<file path="config.mk">
export PLATFORM = ihp-sg13g2
export DESIGN_NAME = reg_ctx_ctrl
export DESIGN_NICKNAME = d
export VERILOG_FILES = /design/src/rtl/reg_ctx_ctrl.sv
export SDC_FILE = /design/constraint.sdc
export NUM_CORES = 1
export LEC_CHECK = 0
export BUFFER_PORTS_ARGS = -buffer_cell sg13g2_buf_2
export CORE_MARGIN = 22
export CORE_UTILIZATION = 35
export DETAILED_ROUTE_END_ITERATION = 8
export HOLD_SLACK_MARGIN = 0.15
export PLACE_DENSITY = 0.66
export SLEW_MARGIN = 5
export SYNTH_ARGS = -nofsm -noshare
export SYNTH_HDL_FRONTEND = slang
export SYNTH_SLANG_ARGS = --single-unit
</file>
<file path="constraint.sdc">
create_clock -name CLK -period 1.35 [get_ports CLK]
set_input_delay 0.0675 -clock CLK [delete_from_list [all_inputs] [get_ports CLK]]
set_output_delay 0.0675 -clock CLK [all_outputs]
set_load 0.01 [all_outputs]
</file>
<file path="src/rtl/reg_ctx_ctrl.sv">
`default_nettype none
// ============================================================================
// Module      : reg_ctx_ctrl
// Description : Register-context save/restore engine. Dumps the 32-entry
//               register file to a memory context area or reloads it, one
//               word per access, stalling the CPU through BUSY.
//               Optional build macro REG_CTX_SKIP_X0_EN starts at register 1
//               so that x0 is never transferred.
// Revision    : 1.0 - initial release
// ============================================================================
module reg_ctx_ctrl (
    input  logic        CLK,
    input  logic        RESET,
    input  logic        SAVE_REQ,
    input  logic        RESTORE_REQ,
    input  logic [31:0] BASE_ADDR,
    output logic        BUSY,
    output logic        DONE,
    output logic [4:0]  RF_RADDR,
    input  logic [31:0] RF_RDATA,
    output logic [4:0]  RF_WADDR,
    output logic [31:0] RF_WDATA,
    output logic        RF_WRITE,
    output logic        MEM_READ,
    output logic        MEM_WRITE,
    output logic [31:0] MEM_ADDR,
    output logic [31:0] MEM_WRITEDATA,
    input  logic [31:0] MEM_READDATA,
    input  logic        MEM_BUSYWAIT
);

`ifdef REG_CTX_SKIP_X0_EN
    localparam logic [4:0] START_IDX = 5'd1;
`else
    localparam logic [4:0] START_IDX = 5'd0;
`endif
    localparam logic [4:0] LAST_IDX = 5'd31;

    typedef enum logic [2:0] {
        S_IDLE        = 3'd0,
        S_SAVE_FETCH  = 3'd1,
        S_SAVE_WRITE  = 3'd2,
        S_LOAD_READ   = 3'd3,
        S_LOAD_COMMIT = 3'd4,
        S_FINISH      = 3'd5
    } state_t;

    state_t      state_q, state_d;
    logic [4:0]  idx_q,   idx_d;
    logic [31:0] data_q,  data_d;
    logic [31:0] base_q,  base_d;
    logic [31:0] word_addr;

    // Context-area address of the current register; wraps modulo 2^32.
    assign word_addr = base_q + {25'd0, idx_q, 2'b00};

    // State, index, data and base registers with asynchronous clear.
    always_ff @(posedge CLK or negedge RESET) begin
        if (!RESET) begin
            state_q <= S_IDLE;
            idx_q   <= 5'd0;
            data_q  <= 32'd0;
            base_q  <= 32'd0;
        end else begin
            state_q <= state_d;
            idx_q   <= idx_d;
            data_q  <= data_d;
            base_q  <= base_d;
        end
    end

    // Next-state and output decode; every output is zero in IDLE.
    always_comb begin
        state_d       = state_q;
        idx_d         = idx_q;
        data_d        = data_q;
        base_d        = base_q;
        BUSY          = (state_q != S_IDLE);
        DONE          = 1'b0;
        RF_RADDR      = 5'd0;
        RF_WADDR      = 5'd0;
        RF_WDATA      = 32'd0;
        RF_WRITE      = 1'b0;
        MEM_READ      = 1'b0;
        MEM_WRITE     = 1'b0;
        MEM_ADDR      = 32'd0;
        MEM_WRITEDATA = 32'd0;

        case (state_q)
            S_IDLE: begin
                // Save has priority when both requests are present.
                if (SAVE_REQ) begin
                    base_d  = BASE_ADDR & 32'hFFFF_FFFC;
                    idx_d   = START_IDX;
                    state_d = S_SAVE_FETCH;
                end else if (RESTORE_REQ) begin
                    base_d  = BASE_ADDR & 32'hFFFF_FFFC;
                    idx_d   = START_IDX;
                    state_d = S_LOAD_READ;
                end
            end
            S_SAVE_FETCH: begin
                RF_RADDR = idx_q;
                data_d   = RF_RDATA;
                state_d  = S_SAVE_WRITE;
            end
            S_SAVE_WRITE: begin
                MEM_WRITE     = 1'b1;
                MEM_ADDR      = word_addr;
                MEM_WRITEDATA = data_q;
                if (!MEM_BUSYWAIT) begin
                    if (idx_q == LAST_IDX) begin
                        state_d = S_FINISH;
                    end else begin
                        idx_d   = idx_q + 5'd1;
                        state_d = S_SAVE_FETCH;
                    end
                end
            end
            S_LOAD_READ: begin
                MEM_READ = 1'b1;
                MEM_ADDR = word_addr;
                if (!MEM_BUSYWAIT) begin
                    data_d  = MEM_READDATA;
                    state_d = S_LOAD_COMMIT;
                end
            end
            S_LOAD_COMMIT: begin
                RF_WRITE = 1'b1;
                RF_WADDR = idx_q;
                RF_WDATA = data_q;
                if (idx_q == LAST_IDX) begin
                    state_d = S_FINISH;
                end else begin
                    idx_d   = idx_q + 5'd1;
                    state_d = S_LOAD_READ;
                end
            end
            S_FINISH: begin
                DONE    = 1'b1;
                state_d = S_IDLE;
            end
            default: begin
                state_d = S_IDLE;
            end
        endcase
    end

endmodule
`default_nettype wire

</file>
<file path="ihp-sg13g2_excerpts/config.mk">
# Some lines of ihp-sg13g2/config.mk
# The design's config.mk overrides what is set with ?=.
export DONT_USE_CELLS += \
sg13g2_lgcp_1 \
sg13g2_sighold \
sg13g2_slgcp_1 \
sg13g2_dfrbp_2
export IO_PLACER_V ?= Metal2
export IO_PLACER_H ?= Metal3
export CORE_MARGIN ?= 17.5
export PLACE_DENSITY ?= 0.65
export MIN_ROUTING_LAYER    ?= Metal2
export MAX_ROUTING_LAYER    ?= Metal5
</file>
<file path="ihp-sg13g2_excerpts/tech.lef">
# Some lines of ihp-sg13g2/lef/sg13g2_tech.lef
LAYER Metal1
  TYPE ROUTING ;
  DIRECTION HORIZONTAL ;
  PITCH 0.42 ;
  WIDTH 0.16 ;
END Metal1
LAYER Metal2
  TYPE ROUTING ;
  DIRECTION VERTICAL ;
  PITCH 0.48 ;
  WIDTH 0.20 ;
END Metal2
LAYER Metal3
  TYPE ROUTING ;
  DIRECTION HORIZONTAL ;
  PITCH 0.42 ;
  WIDTH 0.20 ;
END Metal3
LAYER Metal4
  TYPE ROUTING ;
  DIRECTION VERTICAL ;
  PITCH 0.48 ;
  WIDTH 0.20 ;
END Metal4
LAYER Metal5
  TYPE ROUTING ;
  DIRECTION HORIZONTAL ;
  PITCH 0.42 ;
  WIDTH 0.20 ;
END Metal5
# Some lines of ihp-sg13g2/lef/sg13g2_stdcell.lef
SITE CoreSite
  CLASS CORE ;
  SIZE 0.48 BY 3.78 ;
END CoreSite
</file>
<file path="ihp-sg13g2_excerpts/setRC.tcl">
# Some lines of ihp-sg13g2/setRC.tcl
# kohm/um and pF/um, for estimates until the routed wires are extracted.
set_layer_rc -layer Metal2 -resistance 2.53519E-03 -capacitance 1.69121E-04
set_layer_rc -layer Metal3 -resistance 1.54329E-03 -capacitance 1.82832E-04
set_layer_rc -layer Metal4 -resistance 6.31424E-04 -capacitance 1.66454E-04
set_layer_rc -layer Metal5 -resistance 6.84051E-04 -capacitance 8.57431E-05
set_wire_rc -signal -resistance 2.07259E-03 -capacitance 1.73072E-04
set_wire_rc -clock -resistance 2.48603E-03 -capacitance 1.44812E-04
</file>
<file path="ihp-sg13g2_excerpts/cells.lib">
/* Excerpt of the cell library that the flow read, with its values unchanged. It holds, for a
   selection of cell families, the type with the most total area after synthesis of the first run.
   Some cells of the worst setup path after synthesis of the first run are included. Some of that
   path's arcs have their delay table, with only the index points near the path's slews and loads.
   Other cells, attributes and tables are omitted. */
/* ihp-sg13g2/lib/sg13g2_stdcell_typ_1p20V_25C.lib */
library (sg13g2_stdcell_typ_1p20V_25C) {
  delay_model : table_lookup;
  capacitive_load_unit (1,pf);
  leakage_power_unit : "1pW";
  time_unit : "1ns";
  voltage_unit : "1V";
  nom_temperature : 25;
  nom_voltage : 1.2;
  operating_conditions (sg13g2_stdcell_typ_1p20V_25C) {
    process : 1;
    temperature : 25;
    voltage : 1.2;
  }
  lu_table_template (TIMING_DELAY_7x7ds1) {
    variable_1 : input_net_transition;
    variable_2 : total_output_net_capacitance;
  }
  cell (sg13g2_a21oi_1) {
    area : 9.072;
    pin (Y) {
      direction : "output";
      function : "!((A1*A2)+B1)";
      max_capacitance : 0.3;
      timing () {
        related_pin : "A2";
        timing_sense : negative_unate;
        timing_type : combinational;
        cell_rise (TIMING_DELAY_7x7ds1) {
          index_1 ("0.0186, 0.0966");
          index_2 ("0.001, 0.0234");
          values ( \
            "0.0549455, 0.186451", \
            "0.0831245, 0.219637" \
          );
        }
      }
    }
    pin (A1) {
      direction : "input";
      capacitance : 0.00301392;
      rise_capacitance : 0.00298592;
      fall_capacitance : 0.00304192;
    }
    pin (A2) {
      direction : "input";
      capacitance : 0.00304949;
      rise_capacitance : 0.00309582;
      fall_capacitance : 0.00300316;
    }
    pin (B1) {
      direction : "input";
      capacitance : 0.00287829;
      rise_capacitance : 0.0029488;
      fall_capacitance : 0.00280779;
    }
  }
  cell (sg13g2_and2_1) {
    area : 9.072;
    cell_leakage_power : 137.61;
    pin (X) {
      direction : "output";
      function : "(A*B)";
      max_capacitance : 0.3;
    }
    pin (A) {
      direction : "input";
      capacitance : 0.00254256;
      rise_capacitance : 0.00254437;
      fall_capacitance : 0.00254074;
    }
    pin (B) {
      direction : "input";
      capacitance : 0.00253612;
      rise_capacitance : 0.0025895;
      fall_capacitance : 0.00248274;
    }
  }
  cell (sg13g2_buf_16) {
    area : 45.36;
    pin (X) {
      direction : "output";
      function : "A";
      max_capacitance : 4.8;
      timing () {
        related_pin : "A";
        timing_sense : positive_unate;
        timing_type : combinational;
        cell_rise (TIMING_DELAY_7x7ds1) {
          index_1 ("0.0186, 0.0966");
          index_2 ("0.001, 0.3744, 0.624");
          values ( \
            "0.0559696, 0.129942, 0.174003", \
            "0.09361, 0.168776, 0.212744" \
          );
        }
      }
    }
    pin (A) {
      direction : "input";
      capacitance : 0.0170499;
      rise_capacitance : 0.0173358;
      fall_capacitance : 0.016764;
    }
  }
  cell (sg13g2_dfrbpq_1) {
    area : 48.9888;
    cell_leakage_power : 510.516;
    pin (Q) {
      direction : "output";
      function : "IQ";
      max_capacitance : 0.3;
      timing () {
        related_pin : "CLK";
        timing_sense : non_unate;
        timing_type : rising_edge;
        cell_rise (TIMING_DELAY_7x7ds1) {
          index_1 ("0.0186, 0.0966, 0.174");
          index_2 ("0.001, 0.0234");
          values ( \
            "0.156312, 0.221556", \
            "0.193883, 0.259702", \
            "0.219552, 0.28525" \
          );
        }
      }
    }
    pin (CLK) {
      direction : "input";
      capacitance : 0.00276968;
      rise_capacitance : 0.00296935;
      fall_capacitance : 0.00253673;
    }
    pin (D) {
      direction : "input";
      capacitance : 0.00141962;
      rise_capacitance : 0.00140953;
      fall_capacitance : 0.00142972;
    }
    pin (RESET_B) {
      direction : "input";
      capacitance : 0.00508666;
      rise_capacitance : 0.00509659;
      fall_capacitance : 0.00507838;
    }
    ff (IQ,IQN) {
      clear : "RESET_B'";
      clocked_on : "CLK";
      next_state : "D";
    }
  }
  cell (sg13g2_mux2_1) {
    area : 18.144;
    cell_leakage_power : 246.339;
    pin (X) {
      direction : "output";
      function : "(!S*A0)+(S*A1)";
      max_capacitance : 0.3;
    }
    pin (A0) {
      direction : "input";
      capacitance : 0.00278055;
      rise_capacitance : 0.00282301;
      fall_capacitance : 0.00273808;
    }
    pin (A1) {
      direction : "input";
      capacitance : 0.00288461;
      rise_capacitance : 0.0029269;
      fall_capacitance : 0.00284232;
    }
    pin (S) {
      direction : "input";
      capacitance : 0.00505031;
      rise_capacitance : 0.00509659;
      fall_capacitance : 0.00500403;
    }
  }
  cell (sg13g2_nand3_1) {
    area : 9.072;
    pin (Y) {
      direction : "output";
      function : "!(A*B*C)";
      max_capacitance : 0.3;
      timing () {
        related_pin : "C";
        timing_sense : negative_unate;
        timing_type : combinational;
        cell_fall (TIMING_DELAY_7x7ds1) {
          index_1 ("0.0186, 0.0966");
          index_2 ("0.001, 0.0234");
          values ( \
            "0.0571511, 0.192513", \
            "0.0828929, 0.223763" \
          );
        }
      }
    }
    pin (A) {
      direction : "input";
      capacitance : 0.00287977;
      rise_capacitance : 0.00291574;
      fall_capacitance : 0.0028438;
    }
    pin (B) {
      direction : "input";
      capacitance : 0.00300949;
      rise_capacitance : 0.00311491;
      fall_capacitance : 0.00290407;
    }
    pin (C) {
      direction : "input";
      capacitance : 0.00297917;
      rise_capacitance : 0.00310025;
      fall_capacitance : 0.00285809;
    }
  }
  cell (sg13g2_or4_1) {
    area : 14.5152;
    pin (X) {
      direction : "output";
      function : "(A+B+C+D)";
      max_capacitance : 0.3;
      timing () {
        related_pin : "B";
        timing_sense : positive_unate;
        timing_type : combinational;
        cell_fall (TIMING_DELAY_7x7ds1) {
          index_1 ("0.0966, 0.174, 0.3294");
          index_2 ("0.001, 0.0234");
          values ( \
            "0.207851, 0.294941", \
            "0.227657, 0.315357", \
            "0.258387, 0.349032" \
          );
        }
      }
    }
    pin (A) {
      direction : "input";
      capacitance : 0.00258785;
      rise_capacitance : 0.00260102;
      fall_capacitance : 0.00257468;
    }
    pin (B) {
      direction : "input";
      capacitance : 0.00249715;
      rise_capacitance : 0.00253225;
      fall_capacitance : 0.00246206;
    }
    pin (C) {
      direction : "input";
      capacitance : 0.00246439;
      rise_capacitance : 0.00251537;
      fall_capacitance : 0.00241342;
    }
    pin (D) {
      direction : "input";
      capacitance : 0.00238229;
      rise_capacitance : 0.00248657;
      fall_capacitance : 0.00227801;
    }
  }
}
</file>
The excerpt's cells in the synthesized netlist of the first run:

Cells by type
* dfrbpq_1: count 70, total area 3429.2 µm²
* and2_1: count 119, total area 1079.6 µm²
* mux2_1: count 37, total area 671.3 µm²
* a21oi_1: count 54, total area 489.9 µm²
* nand3_1: count 16, total area 145.2 µm²
* buf_16: count 1, total area 45.4 µm²
* or4_1: count 2, total area 29.0 µm²
* other types (28): count 265, total area 2485.5 µm²
* all cells: count 564, total area 8375.1 µm²

Slew, load and delay along the worst setup path after synthesis of the first run:

OpenSTA, ideal clock, no wires.

* path kind: register to output
* launch clock arrival: 0.0000 ns

Arcs
* dfrbpq_1: timing arc CLK to Q, edges rise to rise, slew at the input 0.0000 ns, load 0.0173 pF, cell delay 0.1948 ns
* buf_16: timing arc A to X, edges rise to rise, slew at the input 0.0798 ns, load 0.0340 pF, cell delay 0.0921 ns
* a22oi_1: timing arc A1 to Y, edges rise to fall, slew at the input 0.0252 ns, load 0.0170 pF, cell delay 0.1159 ns
* or4_1: timing arc B to X, edges fall to fall, slew at the input 0.1244 ns, load 0.0060 pF, cell delay 0.2344 ns
* a221oi_1: timing arc B1 to Y, edges fall to rise, slew at the input 0.0519 ns, load 0.0116 pF, cell delay 0.2021 ns
* buf_8: timing arc A to X, edges rise to rise, slew at the input 0.2119 ns, load 0.0320 pF, cell delay 0.1398 ns
* nand3_1: timing arc C to Y, edges rise to fall, slew at the input 0.0380 ns, load 0.0030 pF, cell delay 0.0758 ns
* a21oi_1: timing arc A2 to Y, edges fall to rise, slew at the input 0.0614 ns, load 0.0100 pF, cell delay 0.1244 ns

* data arrival time: 1.1792 ns
* required time: 1.2825 ns
* slack: 0.1033 ns

==> implementation parameters, run 1 <==
Parameter                              Value

Routing
  Routed length per instance ... 27.19 um
  Routed length on Metal3 ... 11480 um
  Iteration-0 DRC Markers ... 238
  Wire length on Metal2 ... 14200 um
  Wire length on Metal4 ... 1044 um
  Total via count after detailed routing ... 5367
  Routed via count divided by cell count ... 5.460
  Final WL ... 26720 um
  Pre-antenna DRT Iters ... 4
  DRC violation count after routing ... 0
  Number of nets still failing antenna checks after routing ... 0

Logic synthesis
  Number of distinct standard cells referenced by the synthesized netlist ... 35
  Most used standard cell by instance count after synthesis ... sg13g2_and2_1
  Portion of the post-synthesis area used by sequential elements ... 40.95%
  Total of warnings raised by yosys ... 1
  Syn Inst Count ... 564
  Flops & latches, synth ... 70
  Post-Syn Area ... 0.008375 mm2
  List of most frequent post-synthesis cells ... sg13g2_and2_1 (119), sg13g2_dfrbpq_1 (70), sg13g2_o21ai_1 (55)
  Yosys top cell area share ... 40.95%
  Leading area contributor after synthesis ... sg13g2_dfrbpq_1
  Primary FF master, synth ... sg13g2_dfrbpq_1
  Cell types occupying the most area after synthesis ... sg13g2_dfrbpq_1 (41%), sg13g2_and2_1 (13%), sg13g2_mux2_1 (8.0%)
  Average cell area after synthesis ... 14.85 um2

Min path
  Type of the most critical hold path ... reg2reg
  Worst-case hold path end point ... data_q[23]
  Worst Hold Launch ... data_q[23]
  WHS Path Cells ... 2

Clock tree
  Clock sinks ... 70
  Root buf cell ... sg13g2_buf_8
  Clock tree buffer depth ... 2
  Depth of the CTS H-tree ... 4
  CTS Buf Count ... 17
  Insertion delay of the later-clocked pin in the worst-skew pair ... 300 ps
  TritonCTS clock tree ... done
  CTS clk-pin slew, worst paths ... 30 ps

Worst setup path
  Slowest cell on crit path ... sg13g2_dfrbpq_2
  Number of buffers and inverters on the critical path ... 4
  Critical path peak fanout ... 4
  Number of cells on the worst reg-to-reg path ... 6
  Crit Path Class ... reg2out
  Kind of end point of the critical path ... output port
  Required time reported for the critical path endpoint ... 1280 ps
  Most common cell type on the critical path ... sg13g2_buf_2
  Critical Path Source Type ... register
  Launch point of the worst reg-to-reg path ... idx_q[1]
  CP peak stage delay ... 190 ps
  Register-to-register setup slack ... 170 ps
  WP depth ... 9
  Kind of cell adding the most delay to the critical path ... compound AO/OA/AOI/OAI gates
  Data arrival time of the critical path ... 1550 ps
  Worst R2R End ... idx_q[2]
  Cells traversed along the worst timing path ... a22oi_1 -> buf_1 -> or4_1 -> a221oi_1 -> buf_2 -> buf_8 -> a21o_1 -> a21oi_2 -> buf_2

Layout
  Final nets ... 1076
  Number of antenna diodes ... 0
  Ratio of cells with drive above 1 in the final layout ... 31.23%
  Post-synthesis to final-layout area growth ... 62.15%

Power and ir drop
  Clock share of power ... 21.0%
  Reg power frac ... 38.7%
  Peak supply drop ... 23.87 mV
  Net Sw Frac ... 30.31%
  Design Power ... 0.01206 W
  Combinational share of power ... 40.3%
  Leak pwr ... 734.7 nW
  Ratio of total power to cell area ... 888.2 mW/mm2
  Net Switching ... 0.003656 W
  Internal power ... 0.008406 W

Global routing
  Global Route Metal3 Usage ... 13.63%
  Largest net degree at the start of global routing ... 17
  Global route overflow ... 0
  GRT Metal2 Usage ... 22.37%
  Number of global-route vias before repair ... 5396
  Initial antenna violation count ... 0
  Highest-utilization routing layer at the global route stage ... Metal2
  Global-route total usage across every layer ... 8.849%
  Global-route wire length before repair ... 38930 um
  Metal4 Use GR ... 0.4422%

STA
  Transition time at the pin with the least slew margin ... 236.2 ps
  Relative slew slack ... 90.58%
  Final worst-path cycle share ... 119.7%
  Setup clock skew after layout ... 8.576 ps
  Minimum clock period after layout ... 1615 ps
  Max-fanout violation count ... 1
  WHS ... 288.7 ps
  Final setup viols ... 27
  RSZ-0062 raised after global routing ... true
  Fin. max-slew vios ... 0
  Final hold violations ... 0
  Highest clock rate ... 0.6191 GHz
  Final setup slack of the worst path ... -265.3 ps
  Total negative setup slack ... -5378 ps

Floorplan
  Width of the die ... 198.7 um
  Core Region ... 0.02337 mm2
  Boundary pin count ... 212
  Number of rows created at floorplan ... 40
  Area enclosed by the die boundary ... 0.03948 mm2
  Tap Count ... 0
  Starting density of the core ... 35.84%
  Die outline height ... 198.7 um

Job
  Max-capacitance violation count ... 0

Place
  Total of buffers placed on input and output ports ... 207
  Placer Congestion ... 0.6270
  Worst Setup Slack post-DPL ... -6.895 ps
  Final HPWL from detailed placement ... 18700 um

Outcome
  Violations in the final reports ... max-fanout violations, negative setup slack
  Outcome ... complete, but fails checks
-- cells by family (layout without fill, tap and decap cells) --
group           after synthesis  after routing  synth area share [%]
other cells                   1              2               0.08666
compound gates              122            122                 13.71
flops                        70             70                 40.95
mux                          37             37                 8.016
buf+inv                      65            483                 7.409
simple gates                256            256                 27.58
xor+xnor                     13             13                 2.253
-- through the flow --
| step | instances | utilization (%) | cell area, um2 |
|---|---|---|---|
| 6_report | 983 | 58.11 | 13580 |
| 5_1_grt | 983 | 58.11 | 13580 |
| 4_1_cts | 966 | 56.79 | 13270 |
| 3_5_place_dp | 827 | 45.33 | 10590 |
| 3_3_place_gp | 827 | 45.33 | 10590 |
| 2_1_floorplan | 565 | - | 8383 |
-- cells in the final DEF (no fill, tap or decap), drive strengths merged, types with 25 or more instances in the layout --
cell         netlist  layout
buf               49     358
and2             119     119
dlygate4sd3        0      99
dfrbpq            70      70
o21ai             55      55
a21oi             54      54
nand2             50      50
mux2              37      37
inv               16      26
nor2              25      25
-- worst max-delay path by stage --
stage / from / to
2_1_floorplan: idx_q[1] / MEM_ADDR[20]
3_5_place_dp: idx_q[1] / MEM_ADDR[23]
6_report: base_q[3] / MEM_ADDR[20]
4_1_cts: base_q[14] / MEM_ADDR[20]
3_3_place_gp: idx_q[1] / MEM_ADDR[23]
5_1_grt: base_q[3] / MEM_ADDR[14]
-- flip-flops by register name, indices dropped and copies added, names as in the netlist --
name	count
base_q	30
data_q	32
idx_q	5
state_q	3
-- worst reg2reg max path, delay by kind of cell (launching register included) --
kind / cells / stage delay [ps]
AOI/OAI and AO/OA: 4 / 500
buffers and inverters: 1 / 150
DFF: 1 / 190
and+or+nand+nor: 1 / 210
-- power groups by stage --
stage / combinational, W / sequential (W) / clock (W)
final: 0.00486 / 0.00467 / 0.00254
after global routing: 0.00534 / 0.00477 / 0.00267
after CTS: 0.00460 / 0.00465 / 0.00257
after detailed placement: 0.00432 / 0.00466 / 0
after global placement: 0.00427 / 0.00465 / 0
after floorplan: 0.00273 / 0.00452 / 0
-- layer usage --
metal / vias to the layer above / share of wire, %
Metal2: 2436 / 53
Metal5: - / 0
Metal4: 0 / 3.9
Metal3: 142 / 43
Metal1: 2789 / -
-- what timing repair did --
item | 4_1_cts | 5_1_grt
setup endpoints to repair | 91 | 87
pin swaps | 29 | 30
endpoints found under the hold margin | 70 | 0
hold buffers | 99 | 0
setup buffers | 14 | 25
gates resized for setup | 36 | 36
-- area by class of cell --
cell class / instances / area (um2)
Sequential cell: 70 / 3447
Multi-Input combinational cell: 428 / 4445
Clock buffer: 17 / 749.3
Timing Repair Buffer: 440 / 4770
Inverter: 16 / 99.79
Clock inverter: 10 / 54.43
Tie cell: 2 / 14.52
Fill cell: 1270 / 9789
No activity file was read; power rests on OpenSTA's default activity.
==> run 2: changes to the inputs <==
--- a/config.mk
+++ b/config.mk
@@ -10,7 +10,7 @@
 export CORE_UTILIZATION = 35
 export DETAILED_ROUTE_END_ITERATION = 8
 export HOLD_SLACK_MARGIN = 0.15
-export PLACE_DENSITY = 0.66
+export PLACE_DENSITY_LB_ADDON = 0.12
 export SLEW_MARGIN = 5
 export SYNTH_ARGS = -nofsm -noshare
 export SYNTH_HDL_FRONTEND = slang
==> implementation parameters, run 2 (synthesis gave the netlist of run 1 again) <==
Parameter                              Value

Clock tree
  TritonCTS clock tree ... done
  CTS Buf Count ... 17
  Root buf cell ... sg13g2_buf_8
  CTS clk-pin slew, worst paths ... 30 ps
  Insertion delay of the later-clocked pin in the worst-skew pair ... 300 ps
  Clock sinks ... 70
  Depth of the CTS H-tree ... 4
  Clock tree buffer depth ... 2

Worst setup path
  Critical Path Source Type ... register
  Setup crit end ... MEM_ADDR[14]
  Worst R2R End ... data_q[7]
  Crit Path Class ... reg2out
  Number of cells on the worst reg-to-reg path ... 7
  Cells traversed along the worst timing path ... xnor2_1 -> buf_2 -> nor4_2 -> buf_2 -> o21ai_1 -> buf_4 -> buf_1 -> or3_1 -> a21oi_2 -> buf_2
  Kind of end point of the critical path ... output port
  Slowest cell on crit path ... sg13g2_dfrbpq_2
  Required time reported for the critical path endpoint ... 1280 ps
  Critical path peak fanout ... 6
  Data arrival time of the critical path ... 1570 ps
  Most common cell type on the critical path ... sg13g2_buf_2
  Launch point of the worst reg-to-reg path ... state_q[1]
  Register-to-register setup slack ... 150 ps
  CP startpoint ... idx_q[3]
  CP peak stage delay ... 190 ps

Routing
  Total via count after detailed routing ... 5337
  Routed via count divided by cell count ... 5.474
  DRC violation count after routing ... 0
  Routed length per instance ... 26.63 um
  Wire length on Metal2 ... 13680 um
  Pre-antenna DRT Iters ... 4
  Iteration-0 DRC Markers ... 239
  Routed length on Metal3 ... 11520 um
  Wire length on Metal4 ... 701 um
  Number of nets still failing antenna checks after routing ... 0
  Final WL ... 25960 um

Layout
  Top flop regs ... data_q (32), base_q (30), idx_q (5)
  Commonest cells after routing, fill and taps aside ... sg13g2_buf_2 (228), sg13g2_and2_1 (119), sg13g2_dlygate4sd3_1 (99), sg13g2_buf_1 (87), sg13g2_dfrbpq_1 (59)
  Post-synthesis to final-layout area growth ... 61.44%
  Number of antenna diodes ... 0
  Most common cell after layout, fill and taps aside ... sg13g2_buf_2
  Max FFs per register ... 32
  Final nets ... 1068
  Final Cell Area ... 0.01352 mm2
  Most flop-heavy register ... data_q
  Ratio of cells with drive above 1 in the final layout ... 31.79%

Floorplan
  Boundary pin count ... 212
  Number of rows created at floorplan ... 40
  Core Region ... 0.02337 mm2
  Die outline height ... 198.7 um
  Tap Count ... 0
  Width of the die ... 198.7 um
  Starting density of the core ... 35.84%
  Area enclosed by the die boundary ... 0.03948 mm2

Global routing
  Initial antenna violation count ... 0
  Global-route wire length before repair ... 38220 um
  Global route overflow ... 0
  Largest net degree at the start of global routing ... 17
  Number of global-route vias before repair ... 5378
  Global-route total usage across every layer ... 8.608%

STA
  Transition time at the pin with the least slew margin ... 231.6 ps
  Final setup viols ... 27
  Minimum clock period after layout ... 1640 ps
  Final worst-path cycle share ... 121.5%
  Max-fanout violation count ... 1
  RSZ-0062 raised after global routing ... true
  Relative slew slack ... 90.76%
  Final setup slack of the worst path ... -290.4 ps
  Highest clock rate ... 0.6096 GHz
  Setup clock skew after layout ... 3.297 ps
  Fin. max-slew vios ... 0
  Final hold violations ... 0

Place
  Placed Area ... 0.01043 mm2
  Placer Congestion ... 0.6180
  Final HPWL from detailed placement ... 19260 um
  Total of buffers placed on input and output ports ... 207

Power and ir drop
  Ratio of total power to cell area ... 881.2 mW/mm2
  Peak supply drop ... 11.46 mV
  Design Power ... 0.01191 W
  Leak pwr ... 741.8 nW

Job
  Max-capacitance violation count ... 0

Outcome
  Outcome ... complete, but fails checks
  Violations in the final reports ... max-fanout violations, negative setup slack

Min path
  Type of the most critical hold path ... reg2reg
## run 2: how the worst min path moves through the flow
stage                             start         end  cells past startpoint
after CTS                    data_q[12]  data_q[12]                      2
after global placement    BASE_ADDR[27]  base_q[27]                      2
after global routing      BASE_ADDR[27]  base_q[27]                      3
after detailed placement  BASE_ADDR[25]  base_q[25]                      2
final                        data_q[25]  data_q[25]                      2
after floorplan                   RESET  base_q[10]                      0
## run 2: per-layer routing
metal	up-vias	part of all wire, %	global-route usage (%)
Metal5	-	0.21	0
Metal4	10	2.7	0.1134
Metal2	2426	53	21.71
Metal1	2766	-	-
Metal3	135	44	13.54
## run 2: power by group
| part | switching (W) | total [W] | internal, W |
|---|---|---|---|
| clock | 0.000750 | 0.00254 | 0.00179 |
| sequential | 0.000503 | 0.00468 | 0.00418 |
| combinational | 0.00240 | 0.00469 | 0.00228 |
## run 2: worst max-delay path, delay by kind of cell (launching register included)
family,cells,cell delay (ps)
simple gates,2,250
buf+inv,5,520
compound gates,2,180
xor+xnor,1,120
flops,1,190
## run 2: stage by stage
| stage | utilization [%] | hold slack (ps) | setup slack [ps] | cells | TNS (ps) |
|---|---|---|---|---|---|
| floorplan | - | 163.1 | 103.3 | 565 | 0 |
| global placement | 44.63 | 263.0 | -29.61 | 813 | -84.94 |
| detailed placement | 44.63 | 261.5 | -65.51 | 813 | -172.9 |
| CTS | 56.44 | 299.0 | -285.9 | 959 | -5140 |
| global route | 57.86 | 312.4 | -382.8 | 975 | -8119 |
| finish | 57.86 | 295.4 | -290.4 | 975 | -5247 |
## run 2: layout make-up
class	instances	area (um2)
clock inverters	10	54.43
clock buffers	17	749.3
tie cells	2	14.52
multi-input cells	428	4469
fillers	1253	9849
inverters	16	107.1
repair buffers	432	4678
flip-flops and latches	70	3449
## run 2: what timing repair did
action                                 CTS  global route
endpoints found under the hold margin   74             0
hold buffers                            99             0
setup endpoints to repair               96            98
pin swaps                               34            23
resized for setup                       44            43
setup buffers                           21            19
==> run 3: changes to the inputs <==
--- a/config.mk
+++ b/config.mk
@@ -7,7 +7,7 @@
 export LEC_CHECK = 0
 export BUFFER_PORTS_ARGS = -buffer_cell sg13g2_buf_2
 export CORE_MARGIN = 22
-export CORE_UTILIZATION = 35
+export CORE_UTILIZATION = 45
 export DETAILED_ROUTE_END_ITERATION = 8
 export HOLD_SLACK_MARGIN = 0.15
 export PLACE_DENSITY_LB_ADDON = 0.12
==> implementation parameters, run 3 (synthesis gave the netlist of run 1 again) <==
Parameter                              Value

Layout
  Top flop regs ... data_q (32), base_q (30), idx_q (5)
  Commonest cells after routing, fill and taps aside ... sg13g2_buf_2 (229), sg13g2_and2_1 (119), sg13g2_dlygate4sd3_1 (99), sg13g2_buf_1 (85), sg13g2_dfrbpq_1 (60)
  Post-synthesis to final-layout area growth ... 57.45%
  Number of antenna diodes ... 0
  Final nets ... 1066
  Number of fill cells ... 827
  Most flop-heavy register ... data_q
  Max FFs per register ... 32
  Final Cell Area ... 0.01319 mm2
  Ratio of cells with drive above 1 in the final layout ... 31.86%
  Share of the core filled with cells ... 73.12%
  Most common cell after layout, fill and taps aside ... sg13g2_buf_2

Power and ir drop
  Leak pwr ... 426.3 nW
  Design Power ... 0.01101 W
  Ratio of total power to cell area ... 835.1 mW/mm2
  Peak supply drop ... 15.39 mV

Job
  Max-capacitance violation count ... 0

Routing
  Number of nets still failing antenna checks after routing ... 0
  DRC violation count after routing ... 0
  Routed via count divided by cell count ... 5.590
  Routed length per instance ... 26.31 um
  Routed length on Metal3 ... 10350 um
  Wire length on Metal2 ... 14250 um
  Iteration-0 DRC Markers ... 380
  Total via count after detailed routing ... 5439
  Final WL ... 25600 um
  Wire length on Metal4 ... 978 um
  Pre-antenna DRT Iters ... 5

Worst setup path
  Critical Path Source Type ... register
  Data arrival time of the critical path ... 1530 ps
  Number of cells on the worst reg-to-reg path ... 7
  Critical path peak fanout ... 3
  Cells traversed along the worst timing path ... a22oi_1 -> or4_1 -> a221oi_1 -> buf_2 -> buf_2 -> nand3_1 -> a21oi_2 -> buf_2
  Kind of end point of the critical path ... output port
  Required time reported for the critical path endpoint ... 1280 ps
  Slowest cell on crit path ... sg13g2_or4_1
  Crit Path Class ... reg2out
  Most common cell type on the critical path ... sg13g2_buf_2
  CP peak stage delay ... 220 ps

STA
  Highest clock rate ... 0.6255 GHz
  Relative slew slack ... 87.57%
  WHS ... 297.2 ps
  Final setup viols ... 27
  Fin. max-slew vios ... 0
  Final hold violations ... 0
  Transition time at the pin with the least slew margin ... 311.6 ps
  RSZ-0062 raised after global routing ... true
  Max-fanout violation count ... 1
  Final worst-path cycle share ... 118.4%
  Minimum clock period after layout ... 1599 ps
  Final setup slack of the worst path ... -248.7 ps
  Setup clock skew after layout ... 4.491 ps

Floorplan
  Die outline height ... 180.4 um
  Number of rows created at floorplan ... 35
  Boundary pin count ... 212
  Starting density of the core ... 46.44%
  Core Region ... 0.01804 mm2
  Tap Count ... 0
  Area enclosed by the die boundary ... 0.03255 mm2
  Width of the die ... 180.4 um

Outcome
  Violations in the final reports ... max-fanout violations, negative setup slack
  Outcome ... complete, but fails checks

Place
  Placer Congestion ... 0.6056
  Total of buffers placed on input and output ports ... 207
  Final HPWL from detailed placement ... 18310 um
  Placed Area ... 0.01047 mm2

Clock tree
  CTS Buf Count ... 17
  Root buf cell ... sg13g2_buf_4
  TritonCTS clock tree ... done
  Depth of the CTS H-tree ... 4
  Clock sinks ... 70
  CTS clk-pin slew, worst paths ... 30 ps
  Insertion delay of the later-clocked pin in the worst-skew pair ... 330 ps
  Clock tree buffer depth ... 2

Global routing
  Largest net degree at the start of global routing ... 17
  Global-route wire length before repair ... 38000 um
  Number of global-route vias before repair ... 5378
  Global route overflow ... 0
  Initial antenna violation count ... 0
  Global-route total usage across every layer ... 10.23%

Min path
  Type of the most critical hold path ... in2reg
  WHS Path Cells ... 3
run 3: cell types whose count changed in the layout (fill, tap and decap cells not counted), moves of 2 or more:
cell / delta
sg13g2_buf_4: -2
sg13g2_buf_16: -15
sg13g2_buf_1: -2
sg13g2_a21oi_2: +3
sg13g2_a21oi_1: -3
sg13g2_buf_8: +16
run 3: worst paths after layout:
path | from | end | slack [ps]
min in group asynchronous | RESET | base_q[30] | 490
setup reg to reg | state_q[1] | data_q[2] | 90
hold / removal | BASE_ADDR[8] | base_q[8] | 300
max in group asynchronous | RESET | data_q[22] | 530
setup / recovery | idx_q[1] | MEM_ADDR[24] | -250
hold reg to reg | data_q[17] | data_q[17] | 300
run 3: final cells by class:
cell class	instances	area (um2)	area share, %
timing repair buffer	430	4697	35.62
multi-input combinational	428	4472	33.92
sequential	70	3447	26.14
clock buffer	17	391.9	2.972
inverter	16	108.9	0.8255
clock inverter	10	54.43	0.4128
tie	2	14.52	0.1101
run 3: critical path, delay by kind of cell, from the launching register on:
kind / cells / cell delay, ps
flops: 1 / 190
simple gates: 2 / 310
compound gates: 3 / 370
buf+inv: 3 / 330
run 3: power breakdown:
group	switching [W]	internal (W)
registers	0.000485	0.00417
clock network	0.000580	0.000914
logic	0.00245	0.00242
total	0.00351	0.00750
run 3: metal layers:
metal	global-route usage, %	vias to the layer above	part of all wire (%)
Metal1	-	2768	-
Metal5	0	-	0.066
Metal4	0.3287	2	3.8
Metal3	14.75	180	40
Metal2	27.40	2489	56
run 3: metrics by stage:
step / setup TNS [ps] / worst slack, ps / instances
after global placement: 0 / 50.00 / 815
after detailed placement: 0 / 21.69 / 815
after floorplan: 0 / 103.3 / 565
after global routing: -8658 / -362.6 / 973
final: -5025 / -248.7 / 973
after CTS: -4693 / -248.8 / 961
run 3: repair_timing:
item,4_1_cts,5_1_grt
setup buffers,21,14
gates cloned,0,0
endpoints found under the setup margin,84,98
hold buffers,99,0
endpoints found under the hold margin,71,0
resized for setup,42,39
pin swaps,32,18
